$ cat src/rtl/seg7_pkg.sv
// Segment bit positions and glyph constants shared by the scan driver.
// Pure constants, no latency.
// No flow control.
package seg7_pkg;

  localparam int SEG_A  = 0;
  localparam int SEG_B  = 1;
  localparam int SEG_C  = 2;
  localparam int SEG_D  = 3;
  localparam int SEG_E  = 4;
  localparam int SEG_F  = 5;
  localparam int SEG_G  = 6;
  localparam int SEG_DP = 7;

  // Single lit segment; glyphs are built as unions of these.
  function automatic logic [7:0] seg_on(int b);
    return 8'(1) << b;
  endfunction

  localparam logic [7:0] GLYPH_BLANK = 8'h00;
  localparam logic [7:0] GLYPH_0 = seg_on(SEG_A) | seg_on(SEG_B) | seg_on(SEG_C) | seg_on(SEG_D) | seg_on(SEG_E) | seg_on(SEG_F);
  localparam logic [7:0] GLYPH_1 = seg_on(SEG_B) | seg_on(SEG_C);
  localparam logic [7:0] GLYPH_2 = seg_on(SEG_A) | seg_on(SEG_B) | seg_on(SEG_D) | seg_on(SEG_E) | seg_on(SEG_G);
  localparam logic [7:0] GLYPH_3 = seg_on(SEG_A) | seg_on(SEG_B) | seg_on(SEG_C) | seg_on(SEG_D) | seg_on(SEG_G);
  localparam logic [7:0] GLYPH_4 = seg_on(SEG_B) | seg_on(SEG_C) | seg_on(SEG_F) | seg_on(SEG_G);
  localparam logic [7:0] GLYPH_5 = seg_on(SEG_A) | seg_on(SEG_C) | seg_on(SEG_D) | seg_on(SEG_F) | seg_on(SEG_G);
  localparam logic [7:0] GLYPH_6 = seg_on(SEG_A) | seg_on(SEG_C) | seg_on(SEG_D) | seg_on(SEG_E) | seg_on(SEG_F) | seg_on(SEG_G);
  localparam logic [7:0] GLYPH_7 = seg_on(SEG_A) | seg_on(SEG_B) | seg_on(SEG_C);
  localparam logic [7:0] GLYPH_8 = GLYPH_0 | seg_on(SEG_G);
  localparam logic [7:0] GLYPH_9 = seg_on(SEG_A) | seg_on(SEG_B) | seg_on(SEG_C) | seg_on(SEG_F) | seg_on(SEG_G);
  localparam logic [7:0] GLYPH_A = seg_on(SEG_A) | seg_on(SEG_B) | seg_on(SEG_C) | seg_on(SEG_E) | seg_on(SEG_F) | seg_on(SEG_G);
  localparam logic [7:0] GLYPH_B = seg_on(SEG_C) | seg_on(SEG_D) | seg_on(SEG_E) | seg_on(SEG_F) | seg_on(SEG_G);
  localparam logic [7:0] GLYPH_C = seg_on(SEG_A) | seg_on(SEG_D) | seg_on(SEG_E) | seg_on(SEG_F);
  localparam logic [7:0] GLYPH_D = seg_on(SEG_B) | seg_on(SEG_C) | seg_on(SEG_D) | seg_on(SEG_E) | seg_on(SEG_G);
  localparam logic [7:0] GLYPH_E = seg_on(SEG_A) | seg_on(SEG_D) | seg_on(SEG_E) | seg_on(SEG_F) | seg_on(SEG_G);
  localparam logic [7:0] GLYPH_F = seg_on(SEG_A) | seg_on(SEG_E) | seg_on(SEG_F) | seg_on(SEG_G);

endpackage

$ cat src/rtl/seg7_scan_driver_if.sv
// Datapath-facing bundle of the scan driver: value/dp/control in, pins out.
// No latency of its own.
// No flow control; load is a single-cycle strobe.
interface seg7_scan_driver_if #(
  parameter int DIGITS = 4
);
  logic                  en;
  logic                  load;
  logic [4*DIGITS-1:0]   value;
  logic [DIGITS-1:0]     dp;
  logic                  lz_blank;
  logic [7:0]            seg;
  logic [DIGITS-1:0]     an;
  logic                  frame_done;

  modport master (
    output en, load, value, dp, lz_blank,
    input  seg, an, frame_done
  );

  modport slave (
    input  en, load, value, dp, lz_blank,
    output seg, an, frame_done
  );
endinterface

$ cat src/rtl/seg7_glyph.sv
// Nibble to 7-segment glyph decode; the only decode point in the driver.
// Combinational, zero latency.
// No flow control.
module seg7_glyph
  import seg7_pkg::*;
#(
  parameter bit HEX_EN = 1'b0
) (
  input  logic [3:0] nibble,
  output logic [6:0] glyph
);

  // Values 10..15 decode to A..F only in hex builds, otherwise blank.
  always_comb begin
    glyph = GLYPH_BLANK[6:0];
    case (nibble)
      4'h0: glyph = GLYPH_0[6:0];
      4'h1: glyph = GLYPH_1[6:0];
      4'h2: glyph = GLYPH_2[6:0];
      4'h3: glyph = GLYPH_3[6:0];
      4'h4: glyph = GLYPH_4[6:0];
      4'h5: glyph = GLYPH_5[6:0];
      4'h6: glyph = GLYPH_6[6:0];
      4'h7: glyph = GLYPH_7[6:0];
      4'h8: glyph = GLYPH_8[6:0];
      4'h9: glyph = GLYPH_9[6:0];
      4'hA: if (HEX_EN) glyph = GLYPH_A[6:0];
      4'hB: if (HEX_EN) glyph = GLYPH_B[6:0];
      4'hC: if (HEX_EN) glyph = GLYPH_C[6:0];
      4'hD: if (HEX_EN) glyph = GLYPH_D[6:0];
      4'hE: if (HEX_EN) glyph = GLYPH_E[6:0];
      4'hF: if (HEX_EN) glyph = GLYPH_F[6:0];
      default: ;
    endcase
  end

endmodule

$ cat src/rtl/seg7_scan_driver.sv
// Time-multiplexed 7-segment driver with tear-free double-buffered value.
// Outputs registered; a load shows up at the next frame boundary.
// No backpressure; back-to-back loads within a frame keep the last one.
module seg7_scan_driver
  import seg7_pkg::*;
#(
  parameter int DIGITS   = 4,
  parameter int SCAN_DIV = 100000,
  parameter bit HEX_EN   = 1'b0
) (
  input  logic             clk,
  input  logic             rst_n,
  seg7_scan_driver_if.slave bus
);

  localparam int PW = $clog2(SCAN_DIV);
  localparam int IW = (DIGITS > 1) ? $clog2(DIGITS) : 1;
  localparam logic [PW-1:0] PRE_LAST = PW'(SCAN_DIV - 1);
  localparam logic [IW-1:0] IDX_LAST = IW'(DIGITS - 1);

  logic [PW-1:0]        pre, pre_nxt;
  logic [IW-1:0]        idx, idx_nxt;
  logic                 running;
  logic                 boundary;
  logic                 direct_load;

  logic [4*DIGITS-1:0]  pend_value, shadow_value, shadow_value_nxt;
  logic [DIGITS-1:0]    pend_dp, shadow_dp, shadow_dp_nxt;
  logic                 pend;

  logic [DIGITS-1:0]    zero_above;
  logic                 all_zero;
  logic [3:0]           nib;
  logic [6:0]           glyph;
  logic                 hide;
  logic [7:0]           seg_nxt;

  logic [7:0]           seg_q;
  logic [DIGITS-1:0]    an_q;
  logic                 frame_done_q;

  // The frame boundary is the digit-0 ghost-guard cycle of a running scan.
  // Outside a running scan a load goes straight to the shadow set.
  always_comb begin
    boundary    = running && (pre == '0) && (idx == '0);
    direct_load = bus.load && (!bus.en || !running || boundary);
  end

  // Shadow next-state; the output stage decodes from this so a boundary
  // update is already visible in the first lit cycle of digit 0.
  always_comb begin
    shadow_value_nxt = shadow_value;
    shadow_dp_nxt    = shadow_dp;
    if (direct_load) begin
      shadow_value_nxt = bus.value;
      shadow_dp_nxt    = bus.dp;
    end else if (bus.en && boundary && pend) begin
      shadow_value_nxt = pend_value;
      shadow_dp_nxt    = pend_dp;
    end
  end

  // Advance prescaler; the digit index steps when the prescaler wraps.
  always_comb begin
    pre_nxt = (pre == PRE_LAST) ? '0 : pre + PW'(1);
    idx_nxt = idx;
    if (pre == PRE_LAST) begin
      idx_nxt = (idx == IDX_LAST) ? '0 : idx + IW'(1);
    end
  end

  // Leading-zero mask and segment pattern for the digit about to be lit.
  always_comb begin
    zero_above = '0;
    all_zero   = 1'b1;
    for (int i = DIGITS - 1; i >= 0; i--) begin
      all_zero      = all_zero && (shadow_value_nxt[4*i +: 4] == 4'h0);
      zero_above[i] = all_zero;
    end
    nib     = shadow_value_nxt[4*idx_nxt +: 4];
    hide    = bus.lz_blank && (idx_nxt != '0) && zero_above[idx_nxt];
    seg_nxt = {1'b0, hide ? 7'h00 : glyph};
    seg_nxt[SEG_DP] = shadow_dp_nxt[idx_nxt];
  end

  seg7_glyph #(.HEX_EN(HEX_EN)) u_glyph (
    .nibble (nib),
    .glyph  (glyph)
  );

  // Pending and shadow register sets.
  always_ff @(posedge clk or negedge rst_n) begin
    if (!rst_n) begin
      pend_value   <= '0;
      pend_dp      <= '0;
      pend         <= 1'b0;
      shadow_value <= '0;
      shadow_dp    <= '0;
    end else begin
      shadow_value <= shadow_value_nxt;
      shadow_dp    <= shadow_dp_nxt;
      if (bus.load) begin
        if (direct_load) begin
          pend <= 1'b0;
        end else begin
          pend_value <= bus.value;
          pend_dp    <= bus.dp;
          pend       <= 1'b1;
        end
      end else if (bus.en && boundary) begin
        pend <= 1'b0;
      end
    end
  end

  // Scan position and registered pin outputs; a fresh start lands on the
  // digit-0 ghost-guard cycle and counts as a frame boundary.
  always_ff @(posedge clk or negedge rst_n) begin
    if (!rst_n) begin
      running      <= 1'b0;
      pre          <= '0;
      idx          <= '0;
      seg_q        <= '0;
      an_q         <= '0;
      frame_done_q <= 1'b0;
    end else if (!bus.en) begin
      running      <= 1'b0;
      pre          <= '0;
      idx          <= '0;
      seg_q        <= '0;
      an_q         <= '0;
      frame_done_q <= 1'b0;
    end else if (!running) begin
      running      <= 1'b1;
      pre          <= '0;
      idx          <= '0;
      seg_q        <= '0;
      an_q         <= '0;
      frame_done_q <= 1'b1;
    end else begin
      pre <= pre_nxt;
      idx <= idx_nxt;
      if (pre_nxt == '0) begin
        seg_q        <= '0;
        an_q         <= '0;
        frame_done_q <= (idx_nxt == '0);
      end else begin
        seg_q        <= seg_nxt;
        an_q         <= DIGITS'(1) << idx_nxt;
        frame_done_q <= 1'b0;
      end
    end
  end

  assign bus.seg        = seg_q;
  assign bus.an         = an_q;
  assign bus.frame_done = frame_done_q;

endmodule

$ cat src/flat_wrapper.sv
// flat-port wrapper written by rule: the top's interface ports become plain ports
module seg7_scan_driver_flat import seg7_pkg::*;
#(
  parameter int DIGITS   = 4,
  parameter int SCAN_DIV = 100000,
  parameter bit HEX_EN   = 1'b0
)
  (clk, rst_n, bus_en, bus_load, bus_value, bus_dp, bus_lz_blank, bus_seg, bus_an, bus_frame_done);
  seg7_scan_driver_if #(.DIGITS(DIGITS)) bus_i ();
  input  logic clk;
  input  logic rst_n;
  input wire logic [$bits(bus_i.en)-1:0] bus_en;
  input wire logic [$bits(bus_i.load)-1:0] bus_load;
  input wire logic [$bits(bus_i.value)-1:0] bus_value;
  input wire logic [$bits(bus_i.dp)-1:0] bus_dp;
  input wire logic [$bits(bus_i.lz_blank)-1:0] bus_lz_blank;
  output wire logic [$bits(bus_i.seg)-1:0] bus_seg;
  output wire logic [$bits(bus_i.an)-1:0] bus_an;
  output wire logic [$bits(bus_i.frame_done)-1:0] bus_frame_done;
  assign bus_i.en = bus_en;
  assign bus_i.load = bus_load;
  assign bus_i.value = bus_value;
  assign bus_i.dp = bus_dp;
  assign bus_i.lz_blank = bus_lz_blank;
  assign bus_seg = bus_i.seg;
  assign bus_an = bus_i.an;
  assign bus_frame_done = bus_i.frame_done;
  seg7_scan_driver #(.DIGITS(DIGITS), .SCAN_DIV(SCAN_DIV), .HEX_EN(HEX_EN)) u_core (.clk(clk), .rst_n(rst_n), .bus(bus_i));
endmodule
$ cat config.mk
export PLATFORM = asap7
export DESIGN_NAME = seg7_scan_driver_flat
export DESIGN_NICKNAME = d
export VERILOG_FILES = /design/src/rtl/seg7_pkg.sv /design/src/rtl/seg7_scan_driver_if.sv /design/src/rtl/seg7_glyph.sv /design/src/rtl/seg7_scan_driver.sv /design/src/flat_wrapper.sv
export SDC_FILE = /design/constraint.sdc
export NUM_CORES = 1
export LEC_CHECK = 0
export ABC_CLOCK_PERIOD_IN_PS = 320
export BUFFER_PORTS_ARGS = -buffer_cell BUFx4_ASAP7_75t_R
export CAP_MARGIN = 20
export CORE_MARGIN = 3
export CORE_UTILIZATION = 50
export CORNER = BC
export DETAILED_ROUTE_END_ITERATION = 6
export GPL_TIMING_DRIVEN = 0
export MAX_ROUTING_LAYER = M5
export PLACE_DENSITY_LB_ADDON = 0.08
export REMOVE_ABC_BUFFERS = 1
export SYNTH_ARGS = -nofsm -noshare
export SYNTH_HDL_FRONTEND = slang
export SYNTH_SLANG_ARGS = --single-unit
export TNS_END_PERCENT = 50
$ cat constraint.sdc
# times in ps, capacitances in fF
create_clock -name clk -period 320 [get_ports clk]
set_clock_uncertainty 10 [all_clocks]
set_input_delay 32 -clock clk [delete_from_list [all_inputs] [get_ports clk]]
set_output_delay 32 -clock clk [all_outputs]
set_load 0.5 [all_outputs]
==> reports/qor.csv, run 1 <==
stage,metric,value,unit
place,placed cell area,65.8,µm²
sta,Slew @ Worst Pin,153,ps
power_and_ir_drop,PwrDens,10300,nW/µm²
floorplan,core area,110,µm²
logic_synthesis,Commonest cells post-synth,"DFFASRHQNx1, NAND2x1, INVx1",
clock_tree,Longest Clk Path Bufs,2,
drt,DR WL/cell,1.95,µm
cells_and_area,antenna cells,0,
place,Setup WS pre-CTS,-140,ps
logic_synthesis,top_reg_cell synth,DFFASRHQNx1,
sta,fmax,3030,MHz
clock_tree,"CTS clk-pin slew, worst paths",18,ps
cells_and_area,final net count,591,
drt,DRT Pass-1 Iters,4,
logic_synthesis,Synth Warn #,1,
logic_synthesis,mapped cell area,57.6,µm²
drt,post-route ant nets,0,
outcome,failing checks,negative setup slack,
worst_hold_path,Hold Crit Class,primary input to asynchronous set/reset pin,
logic_synthesis,top-count cell post-synth,DFFASRHQNx1,
floorplan,height of the die,16.7,µm
logic_synthesis,Cells after Synth,391,
logic_synthesis,ranking of synthesized cells by area,"DFFASRHQNx1, NAND2x1, AND3x1",
run,Max Cap Viol,0,
place,port bufs,37,
power_and_ir_drop,register share of total power,42.0,%
cells_and_area,fraction of layout cells with a size suffix above 1,38.8,%
clock_tree,TritonCTS Buffers,9,
floorplan,# rows,38,
clock_tree,"Clk Latency, worst-skew pair",47,ps
global_routing,largest net degree at the start of global routing,75,
power_and_ir_drop,Leak,41.2,nW
logic_synthesis,syn avg cell area,0.147,µm²
clock_tree,CTS sink count,74,
floorplan,num ports,38,
worst_setup_path,crit end category,register,
drt,vias,4326,
clock_tree,CTS root buf,BUFx4,
power_and_ir_drop,combinational fraction of design power,25.6,%
logic_synthesis,cell taking the most area after synthesis,DFFASRHQNx1,
clock_tree,number of H-tree levels,3,
clock_tree,CTS tree,built,
floorplan,die footprint,280,µm²
cells_and_area,area added between synthesis and finish,29.6,%
worst_setup_path,critical path startpoint category,register,
logic_synthesis,post-synth cell types,31,
floorplan,Die X,16.7,µm
sta,RSZ-0062 raised after global routing,true,
sta,PnR worst setup slack,-9.51,ps
power_and_ir_drop,P_sw,0.232,mW
power_and_ir_drop,Clk network pwr share,32.4,%
worst_setup_path,crit path kind,register to register,
place,placed cell count,558,
power_and_ir_drop,design internal power,0.538,mW
global_routing,vias in the first global route,4064,
logic_synthesis,share of the synthesized area in the top cell type,48.7,%
drt,vias per std cell,6.70,
sta,pins over their slew limit,0,
drt,drt total wl,1260,µm
power_and_ir_drop,Sw Ratio,30.1,%
power_and_ir_drop,Max IR drop VDD,0.00470,V
place,Placer Congestion,0.594,
sta,final-report setup violation count,7,
place,DPL Wire Length,817,µm
logic_synthesis,register area share after synthesis,48.7,%
global_routing,GRT Overall Usage,7.08,%
power_and_ir_drop,Tot Pwr,0.771,mW
drt,DRC Markers,0,
sta,minimum clock period,330,ps
floorplan,starting density of the core,52.5,%
logic_synthesis,Yosys reg bits,74,
drt,1st-iter DRT viols,119,
sta,Final Hold Viols,0,
logic_synthesis,ys async rst share,100,%
sta,fin crit share,103,%
global_routing,overflow left after global routing,0,
outcome,status,finished with violations,
worst_setup_path,CP max FO,13,
worst_setup_path,WP data required,352,ps
global_routing,wire length of the first global-routing pass,2040,µm
cells_and_area,"Cell Count, Final, Fillers Out",646,
cells_and_area,final instance area,74.7,µm²
sta,worst rel slew slack,52.3,%
worst_setup_path,Worst EP arrival,362,ps
[critical path: stages (launching register included)]
cell and delay, ps:
DFFASRHQNx1 45, BUFx3 16, AND4x1 26, NAND2x1 12
OR5x2 40, BUFx6f 17, OA211x2 25, AO21x2 21
OR5x1 33, AO221x1 23, OA211x2 33, OA21x2 16
[cells in the final DEF, fill, tap and decap left out, types with 2 or more instances in the layout]
cell type,instances
XNOR2x2,5
AO221x1,3
OR4x1,3
TIEHIx1,74
INVx2,2
AOI21x1,11
AND4x1,13
OR5x2,3
NAND2x1,46
OR2x2,7
BUFx6f,4
OR5x1,5
AOI221x1,7
OA211x2,12
NOR2x1,3
BUFx12f,2
BUFx2,25
AND2x4,4
BUFx4,46
NAND2x2,2
OAI21x1,5
OR3x1,9
BUFx4f,2
INVx1,36
AND3x1,35
AO21x1,24
AND2x2,14
AO21x2,6
DFFASRHQNx1,74
BUFx3,42
XOR2x2,4
AND3x2,3
BUFx12,2
OA21x2,28
[per-layer routing]
metal / track usage, % / vias up / wire length [µm] / share of wire, %
M7: - / - / 0 / 0
M1: - / 1635 / - / -
M6: - / 0 / 0 / 0
M4: 1.46 / 23 / 126 / 10
M3: 11.0 / 250 / 630 / 50
M2: 12.3 / 2418 / 462 / 37
M5: 1.69 / 0 / 41 / 3.3
[power groups by stage]
stage               sequential [mW]  combinational, mW  clock [mW]
global route                  0.325              0.206       0.264
finish                        0.323              0.198       0.250
global placement              0.330              0.169           0
detailed placement            0.331              0.172           0
floorplan                     0.328              0.133           0
CTS                           0.323              0.195       0.253
[cell families (layout without fill, tap and decap cells)]
family / after synthesis / after routing / share of synthesized area (%)
flip-flops: 74 / 74 / 48.7
AO/OA/AOI/OAI: 99 / 99 / 19.4
buffers and inverters: 59 / 163 / 5.57
AND/OR/NAND/NOR: 149 / 151 / 23.8
other: 1 / 74 / 0.0759
XOR/XNOR: 9 / 9 / 2.51
[flip-flops by register name, summed over array words and instances (netlist names)]
name	count
u_core.bus.an	4
u_core.bus.seg	8
u_core.running	1
u_core.pre	17
u_core.shadow_value	16
u_core.pend	1
u_core.idx	2
u_core.bus.frame_done	1
u_core.shadow_dp	4
u_core.pend_dp	4
u_core.pend_value	16
[worst paths after layout]
path                                          to  cells past startpoint  slack, ps                 start
max                            u_core.bus.seg[0]                     11        -10         u_core.pre[0]
max reg2reg                    u_core.bus.seg[0]                     11        -10         u_core.pre[0]
max in group asynchronous       u_core.bus.an[1]                      2        252                 rst_n
min reg2reg                 u_core.pend_value[2]                      2         38  u_core.pend_value[2]
min                        u_core.pend_value[12]                      2          3                 rst_n
min in group clk            u_core.pend_value[1]                      3          5          bus_value[1]
[through the flow]
step / TNS [ps] / utilization, % / hold slack, ps
2_1_floorplan: -659 / - / 5.10
3_3_place_gp: -1582 / 59.5 / 33.8
3_5_place_dp: -1104 / 60.0 / 33.8
4_1_cts: -25.1 / 67.9 / 4.35
5_1_grt: -94.3 / 68.1 / 2.25
6_report: -61.0 / 68.1 / 2.73
[repair_timing]
item	in CTS	in global routing
endpoints found under the hold margin	35	0
gates resized for setup	18	2
hold buffers	23	0
pin swaps	15	1
setup endpoints to repair	24	8
gates cloned	2	0
setup buffers	46	2
[area by class of cell]
class / count / area, µm²
clock buffers: 14 / 1.71
clock inverters: 1 / 0.0729
fillers: 604 / 35.0
inverters: 38 / 1.69
multi-input cells: 259 / 27.2
flip-flops and latches: 74 / 28.1
well taps: 76 / 2.22
tie cells: 74 / 3.24
repair buffers: 110 / 10.5
(Power assumes the default switching activity.)
==> run 2: changes to the inputs <==
CTS_BUF_LIST = BUFx16f_ASAP7_75t_R   (was not set)
==> run 2 against run 1 <==
Sequential power about the same. Clock power increased by 64%. The flow finishes with violations (negative hold slack, negative setup slack). Critical path depth decreased by 1. Via count increased by 2.4%. Maximum frequency increased by 0.66%.
==> reports/qor.csv, run 2 (synthesis gave the netlist of run 1 again) <==
stage,metric,value,unit,change
drt,DRC Markers,0,,unchanged
global_routing,wire length of the first global-routing pass,2080,µm,was 2040 µm
sta,final-report setup violation count,7,,unchanged
place,Placer Congestion,0.594,,unchanged
drt,WL M2,482,µm,was 462 µm
sta,Final Hold Viols,2,,was 0
worst_setup_path,CP max FO,8,,was 13
run,Max Cap Viol,0,,unchanged
sta,worst rel slew slack,39.5,%,was 52.3%
power_and_ir_drop,Max IR drop VDD,0.00536,V,was 0.00470 V
place,placed cell count,558,,unchanged
drt,1st-iter DRT viols,135,,was 119
worst_setup_path,CP Cell Sequence,"NAND2x1, OR5x1, OR5x2, BUFx6f, OA211x2, AO21x2, OR5x1, AO221x1, OA211x2, OA21x2",,"was BUFx3, AND4x1, NAND2x1, OR5x2, BUFx6f, OA211x2, AO21x2, OR5x1, AO221x1, OA211x2, OA21x2"
cells_and_area,final net count,587,,was 591
worst_setup_path,crit end category,register,,unchanged
power_and_ir_drop,Leak,44.9,nW,was 41.2 nW
drt,vias per std cell,6.90,,was 6.70
cells_and_area,max reg flops,17,,unchanged
cells_and_area,fraction of layout cells with a size suffix above 1,38.5,%,was 38.8%
clock_tree,number of H-tree levels,3,,unchanged
floorplan,Die X,16.7,µm,unchanged
outcome,status,finished with violations,,unchanged
sta,pins over their slew limit,0,,unchanged
global_routing,GRT Overall Usage,7.31,%,was 7.08%
power_and_ir_drop,Clk network pwr share,43.9,%,was 32.4%
clock_tree,Longest Clk Path Bufs,2,,unchanged
worst_setup_path,family with the most delay on the worst path,simple AND/OR/NAND/NOR gates,,was compound AO/OA/AOI/OAI gates
cells_and_area,antenna cells,0,,unchanged
sta,Slew @ Worst Pin,194,ps,was 153 ps
global_routing,vias in the first global route,4004,,was 4064
cells_and_area,"Cell Count, Final, Fillers Out",642,,was 646
worst_setup_path,critical path startpoint category,register,,unchanged
drt,M4 WL,140,µm,was 126 µm
floorplan,starting density of the core,52.5,%,unchanged
sta,minimum clock period,327,ps,was 330 ps
global_routing,overflow left after global routing,0,,unchanged
floorplan,die footprint,280,µm²,unchanged
sta,fmax,3050,MHz,was 3030 MHz
clock_tree,"Clk Latency, worst-skew pair",37,ps,was 47 ps
place,DPL Wire Length,817,µm,unchanged
drt,vias,4431,,was 4326
sta,Hold WS,-2.57,ps,was 2.73 ps
worst_setup_path,crit path kind,register to register,,unchanged
floorplan,height of the die,16.7,µm,unchanged
cells_and_area,area added between synthesis and finish,32.9,%,was 29.6%
drt,DR WL/cell,2.07,µm,was 1.95 µm
sta,fin crit share,102,%,was 103%
floorplan,num ports,38,,unchanged
worst_hold_path,Hold Crit Class,primary input to asynchronous set/reset pin,,unchanged
clock_tree,CTS root buf,BUFx16f,,was BUFx4
power_and_ir_drop,PwrDens,12200,nW/µm²,was 10300 nW/µm²
clock_tree,"CTS clk-pin slew, worst paths",8,ps,was 18 ps
place,port bufs,37,,unchanged
worst_setup_path,WP buf/inv,1,,was 2
floorplan,core area,110,µm²,unchanged
sta,RSZ-0062 raised after global routing,true,,unchanged
cells_and_area,most frequent cells in the layout,"DFFASRHQNx1, TIEHIx1, BUFx3",,"was DFFASRHQNx1, TIEHIx1, NAND2x1, BUFx4, BUFx3"
drt,routed wl M3,659,µm,was 630 µm
power_and_ir_drop,combinational fraction of design power,21.2,%,was 25.6%
clock_tree,CTS tree,built,,unchanged
worst_setup_path,Crit path depth,10,,was 11
global_routing,largest net degree at the start of global routing,75,,unchanged
cells_and_area,FILL cells,541,,was 604
power_and_ir_drop,register share of total power,34.9,%,was 42.0%
clock_tree,CTS sink count,74,,unchanged
cells_and_area,Top reg by flops,u_core.pre,,unchanged
power_and_ir_drop,P_sw,0.266,mW,was 0.232 mW
worst_setup_path,"slowest stage delay, CP",50,ps,was 45 ps
worst_setup_path,WP data required,341,ps,was 352 ps
power_and_ir_drop,design internal power,0.669,mW,was 0.538 mW
drt,DRT Pass-1 Iters,4,,unchanged
outcome,failing checks,"negative hold slack, negative setup slack",,was negative setup slack
cells_and_area,top flop regs,"u_core.pre: 17 flops, u_core.pend_value: 16 flops, u_core.shadow_value: 16 flops",,unchanged
worst_setup_path,Worst EP arrival,348,ps,was 362 ps
drt,post-route ant nets,0,,unchanged
power_and_ir_drop,Tot Pwr,0.935,mW,was 0.771 mW
worst_setup_path,cells on worst reg2reg path,10,,was 11
drt,drt total wl,1330,µm,was 1260 µm
power_and_ir_drop,Sw Ratio,28.5,%,was 30.1%
clock_tree,TritonCTS Buffers,9,,unchanged
sta,PnR worst setup slack,-7.34,ps,was -9.51 ps
worst_setup_path,"slowest stage cell, crit path",DFFASRHQNx1,,unchanged
floorplan,# rows,38,,unchanged
-- run 2: layout make-up --
class	count	area [µm²]	share of cell area [%]
flip-flops and latches	74	28.1	36.6
tie cells	74	3.24	4.23
clock buffers	9	2.89	3.77
multi-input cells	260	27.6	36.0
well taps	76	2.22	2.89
inverters	38	1.69	2.21
clock inverters	6	0.335	0.438
repair buffers	105	10.6	13.8
-- run 2: per-stage QoR --
step | util (%) | setup slack (ps) | hold WS [ps] | TNS, ps | cell area [µm²]
floorplan | - | -91.2 | 5.10 | -659 | 59.3
global placement | 59.5 | -140 | 33.8 | -1582 | 65.3
detailed placement | 60.0 | -140 | 33.8 | -1104 | 65.8
CTS | 68.6 | -4.54 | 3.60 | -20.7 | 75.2
global route | 69.8 | -12.8 | 3.73 | -77.1 | 76.6
finish | 69.8 | -7.34 | -2.57 | -39.0 | 76.6
-- run 2: what timing repair did --
| action | in CTS | in global routing |
|---|---|---|
| setup buffers | 50 | 14 |
| hold endpoints to repair | 1 | 0 |
| setup endpoints to repair | 24 | 8 |
| pin swaps | 21 | 14 |
| cloned | 4 | 0 |
| gates resized for setup | 23 | 4 |
| hold buffers | 1 | 0 |
-- run 2: final timing paths --
path	slack, ps	endpoint	startpoint
worst max-delay path	-7	u_core.bus.seg[0]	u_core.pre[15]
worst min-delay path	-3	u_core.pend_value[12]	rst_n
worst max register to register	-7	u_core.bus.seg[0]	u_core.pre[15]
worst min register to register	38	u_core.bus.frame_done	u_core.running
max in group asynchronous	239	u_core.bus.seg[0]	rst_n
min in group clk	6	u_core.pend_value[0]	bus_value[0]
-- run 2: layer usage --
metal | GRT usage, % | up-vias | part of all wire (%)
M1 | - | 1628 | -
M2 | 12.6 | 2446 | 36
M3 | 11.3 | 322 | 50
M4 | 1.50 | 35 | 11
M5 | 1.88 | 0 | 3.5
M6 | - | 0 | 0
M7 | - | - | 0
-- run 2: worst register-to-register path, stage by stage (launching register included) --
cell         delay (ps)
DFFASRHQNx1          50
NAND2x1              10
OR5x1                37
OR5x2                45
BUFx6f               18
OA211x2              25
AO21x2               22
OR5x1                33
AO221x1              22
OA211x2              33
OA21x2               17
-- run 2: power by group through the flow --
stage                     Combinational, mW  Sequential, mW  Clock (mW)
after floorplan                       0.133           0.328           0
after global placement                0.169           0.330           0
after detailed placement              0.172           0.331           0
after CTS                             0.194           0.327       0.412
after global routing                  0.206           0.328       0.425
final                                 0.198           0.326       0.411
==> run 3: changes to the inputs <==
CORE_ASPECT_RATIO = 2   (was not set)
==> run 3 against run 2 <==
The run still ends with negative hold slack, negative setup slack unresolved. Power up 2.3%. Non-clock buffer count down 10. Flip-flop and latch count unchanged. Combinational power about the same. Via count down 3.7%. Die area up 2.8%.
==> reports/qor.csv, run 3 (synthesis gave the netlist of run 1 again) <==
stage,metric,value,unit,change
sta,minimum clock period,327,ps,about the same
worst_hold_path,Hold Crit Class,primary input to asynchronous set/reset pin,,unchanged
drt,DRC Markers,0,,unchanged
run,Max Cap Viol,0,,unchanged
outcome,status,finished with violations,,unchanged
sta,Slew @ Worst Pin,160,ps,was 194 ps
floorplan,# rows,55,,was 38
clock_tree,"CTS clk-pin slew, worst paths",10,ps,was 8 ps
clock_tree,TritonCTS Buffers,9,,unchanged
place,port bufs,37,,unchanged
sta,PnR worst setup slack,-7.27,ps,was -7.34 ps
floorplan,num ports,38,,unchanged
drt,WL M2,406,µm,was 482 µm
sta,setup TNS,-49.2,ps,was -39.0 ps
sta,Hold WS,-1.24,ps,was -2.57 ps
drt,post-route ant nets,0,,unchanged
global_routing,GRT Overall Usage,7.29,%,was 7.31%
cells_and_area,fraction of layout cells with a size suffix above 1,37.9,%,was 38.5%
cells_and_area,top flop regs,"u_core.pre: 17 flops, u_core.pend_value: 16 flops, u_core.shadow_value: 16 flops",,unchanged
outcome,failing checks,"negative hold slack, negative setup slack",,unchanged
floorplan,core area,112,µm²,was 110 µm²
place,Setup WS pre-CTS,-141,ps,was -140 ps
global_routing,GR Layer Usage M3,13.2,%,was 11.3%
clock_tree,number of H-tree levels,3,,unchanged
worst_setup_path,WP data required,333,ps,was 341 ps
floorplan,starting density of the core,51.3,%,was 52.5%
floorplan,height of the die,21.2,µm,was 16.7 µm
cells_and_area,max reg flops,17,,unchanged
drt,DR WL/cell,2.00,µm,was 2.07 µm
drt,routed wl M3,766,µm,was 659 µm
floorplan,die footprint,288,µm²,was 280 µm²
place,DPL Wire Length,900,µm,was 817 µm
floorplan,Die X,13.6,µm,was 16.7 µm
cells_and_area,antenna cells,0,,unchanged
global_routing,wire length of the first global-routing pass,2060,µm,was 2080 µm
global_routing,overflow left after global routing,0,,unchanged
worst_setup_path,crit end category,register,,unchanged
cells_and_area,FILL cells,610,,was 541
power_and_ir_drop,Max IR drop VDD,0.00501,V,was 0.00536 V
global_routing,M2 track demand over resource,9.72,%,was 12.6%
power_and_ir_drop,Tot Pwr,0.956,mW,was 0.935 mW
sta,final-report setup violation count,7,,unchanged
clock_tree,CTS sink count,74,,unchanged
global_routing,busiest metal layer after global routing,M3,,was M2
sta,fin crit share,102,%,about the same
worst_setup_path,crit path kind,register to register,,unchanged
sta,RSZ-0062 raised after global routing,true,,unchanged
clock_tree,CTS tree,built,,unchanged
cells_and_area,area added between synthesis and finish,32.9,%,about the same
cells_and_area,most frequent cells in the layout,"DFFASRHQNx1, TIEHIx1, NAND2x1",,"was DFFASRHQNx1, TIEHIx1, BUFx3"
sta,pins over their slew limit,0,,unchanged
clock_tree,Longest Clk Path Bufs,2,,unchanged
drt,DRT Pass-1 Iters,4,,unchanged
power_and_ir_drop,PwrDens,12500,nW/µm²,was 12200 nW/µm²
drt,vias per std cell,6.41,,was 6.90
drt,M4 WL,109,µm,was 140 µm
power_and_ir_drop,Leak,43.2,nW,was 44.9 nW
worst_setup_path,critical path startpoint category,register,,unchanged
drt,1st-iter DRT viols,135,,unchanged
global_routing,routing usage on M4,1.82,%,was 1.50%
sta,Final Hold Viols,1,,was 2
place,Placer Congestion,0.586,,was 0.594
global_routing,vias in the first global route,3972,,was 4004
worst_setup_path,Worst EP arrival,340,ps,was 348 ps
cells_and_area,Top reg by flops,u_core.pre,,unchanged
drt,drt total wl,1340,µm,was 1330 µm
sta,fmax,3060,MHz,was 3050 MHz
sta,worst rel slew slack,50.0,%,was 39.5%
drt,vias,4269,,was 4431
clock_tree,"Clk Latency, worst-skew pair",39,ps,was 37 ps
worst_setup_path,CP max FO,7,,was 8
cells_and_area,final net count,576,,was 587
global_routing,largest net degree at the start of global routing,75,,unchanged
clock_tree,CTS root buf,BUFx16f,,unchanged
-- run 3: cell types whose count changed in the layout (fill, tap and decap cells not counted), sizes merged --
cell   delta
BUF      -10
INV       +1
NAND2     -1
-- run 3: worst max-delay path, stage by stage (launching register included) --
cell and delay (ps):
DFFASRHQNx1 43, BUFx3 16, AND4x1 27, NAND2x1 11, OR5x2 45, BUFx6f 17, OA211x2 22, AO21x2 22
BUFx6f 14, AOI221x1 18, BUFx6f 18, AND3x1 18, AO21x1 12, OA21x2 15
-- run 3: layout make-up --
type | instances | area, µm² | share of cell area [%]
multi-input cells | 259 | 27.2 | 35.5
repair buffers | 95 | 9.77 | 12.8
inverters | 38 | 1.71 | 2.23
flip-flops and latches | 74 | 28.1 | 36.6
clock buffers | 9 | 2.89 | 3.77
well taps | 110 | 3.21 | 4.19
tie cells | 74 | 3.24 | 4.23
clock inverters | 7 | 0.539 | 0.704
-- run 3: repair_timing --
action	in CTS	in global routing
endpoints found under the hold margin	1	0
gates resized for setup	25	5
setup endpoints to repair	24	8
hold buffers	1	0
gates cloned	3	0
setup buffers	46	8
pin swaps	29	4
-- run 3: routing by layer --
| metal | vias to the layer above | part of all wire [%] |
|---|---|---|
| M1 | 1606 | - |
| M6 | 0 | 0 |
| M3 | 211 | 57 |
| M5 | 0 | 3.8 |
| M4 | 37 | 8.2 |
| M2 | 2415 | 30 |
| M7 | - | 0 |
-- run 3: where the power goes --
group | internal, mW | switching [mW] | total, mW
sequential | 0.304 | 0.0224 | 0.327
combinational | 0.105 | 0.0943 | 0.200
clock | 0.265 | 0.165 | 0.430
-- run 3: worst paths after layout --
check	start	depth (start not counted)	end	slack, ps
min in group clk	bus_dp[2]	2	u_core.pend_dp[2]	3
worst max-delay path	u_core.pre[0]	13	u_core.bus.seg[3]	-7
worst min-delay path	rst_n	1	u_core.pend_value[4]	-1
worst max register to register	u_core.pre[0]	13	u_core.bus.seg[3]	-7
worst min register to register	u_core.pend_value[0]	2	u_core.pend_value[0]	39
max in group asynchronous	rst_n	1	u_core.shadow_value[9]	252
-- run 3: stage by stage --
stage                     cell area (µm²)  hold slack [ps]  util, %  cells
after floorplan                      59.3             5.10        -    443
after global routing                 76.6             1.83     68.2    666
after CTS                            75.7             3.12     67.5    658
after detailed placement             66.8             34.0     59.5    592
after global placement               66.3             33.5     59.0    590
final                                76.6            -1.24     68.2    666
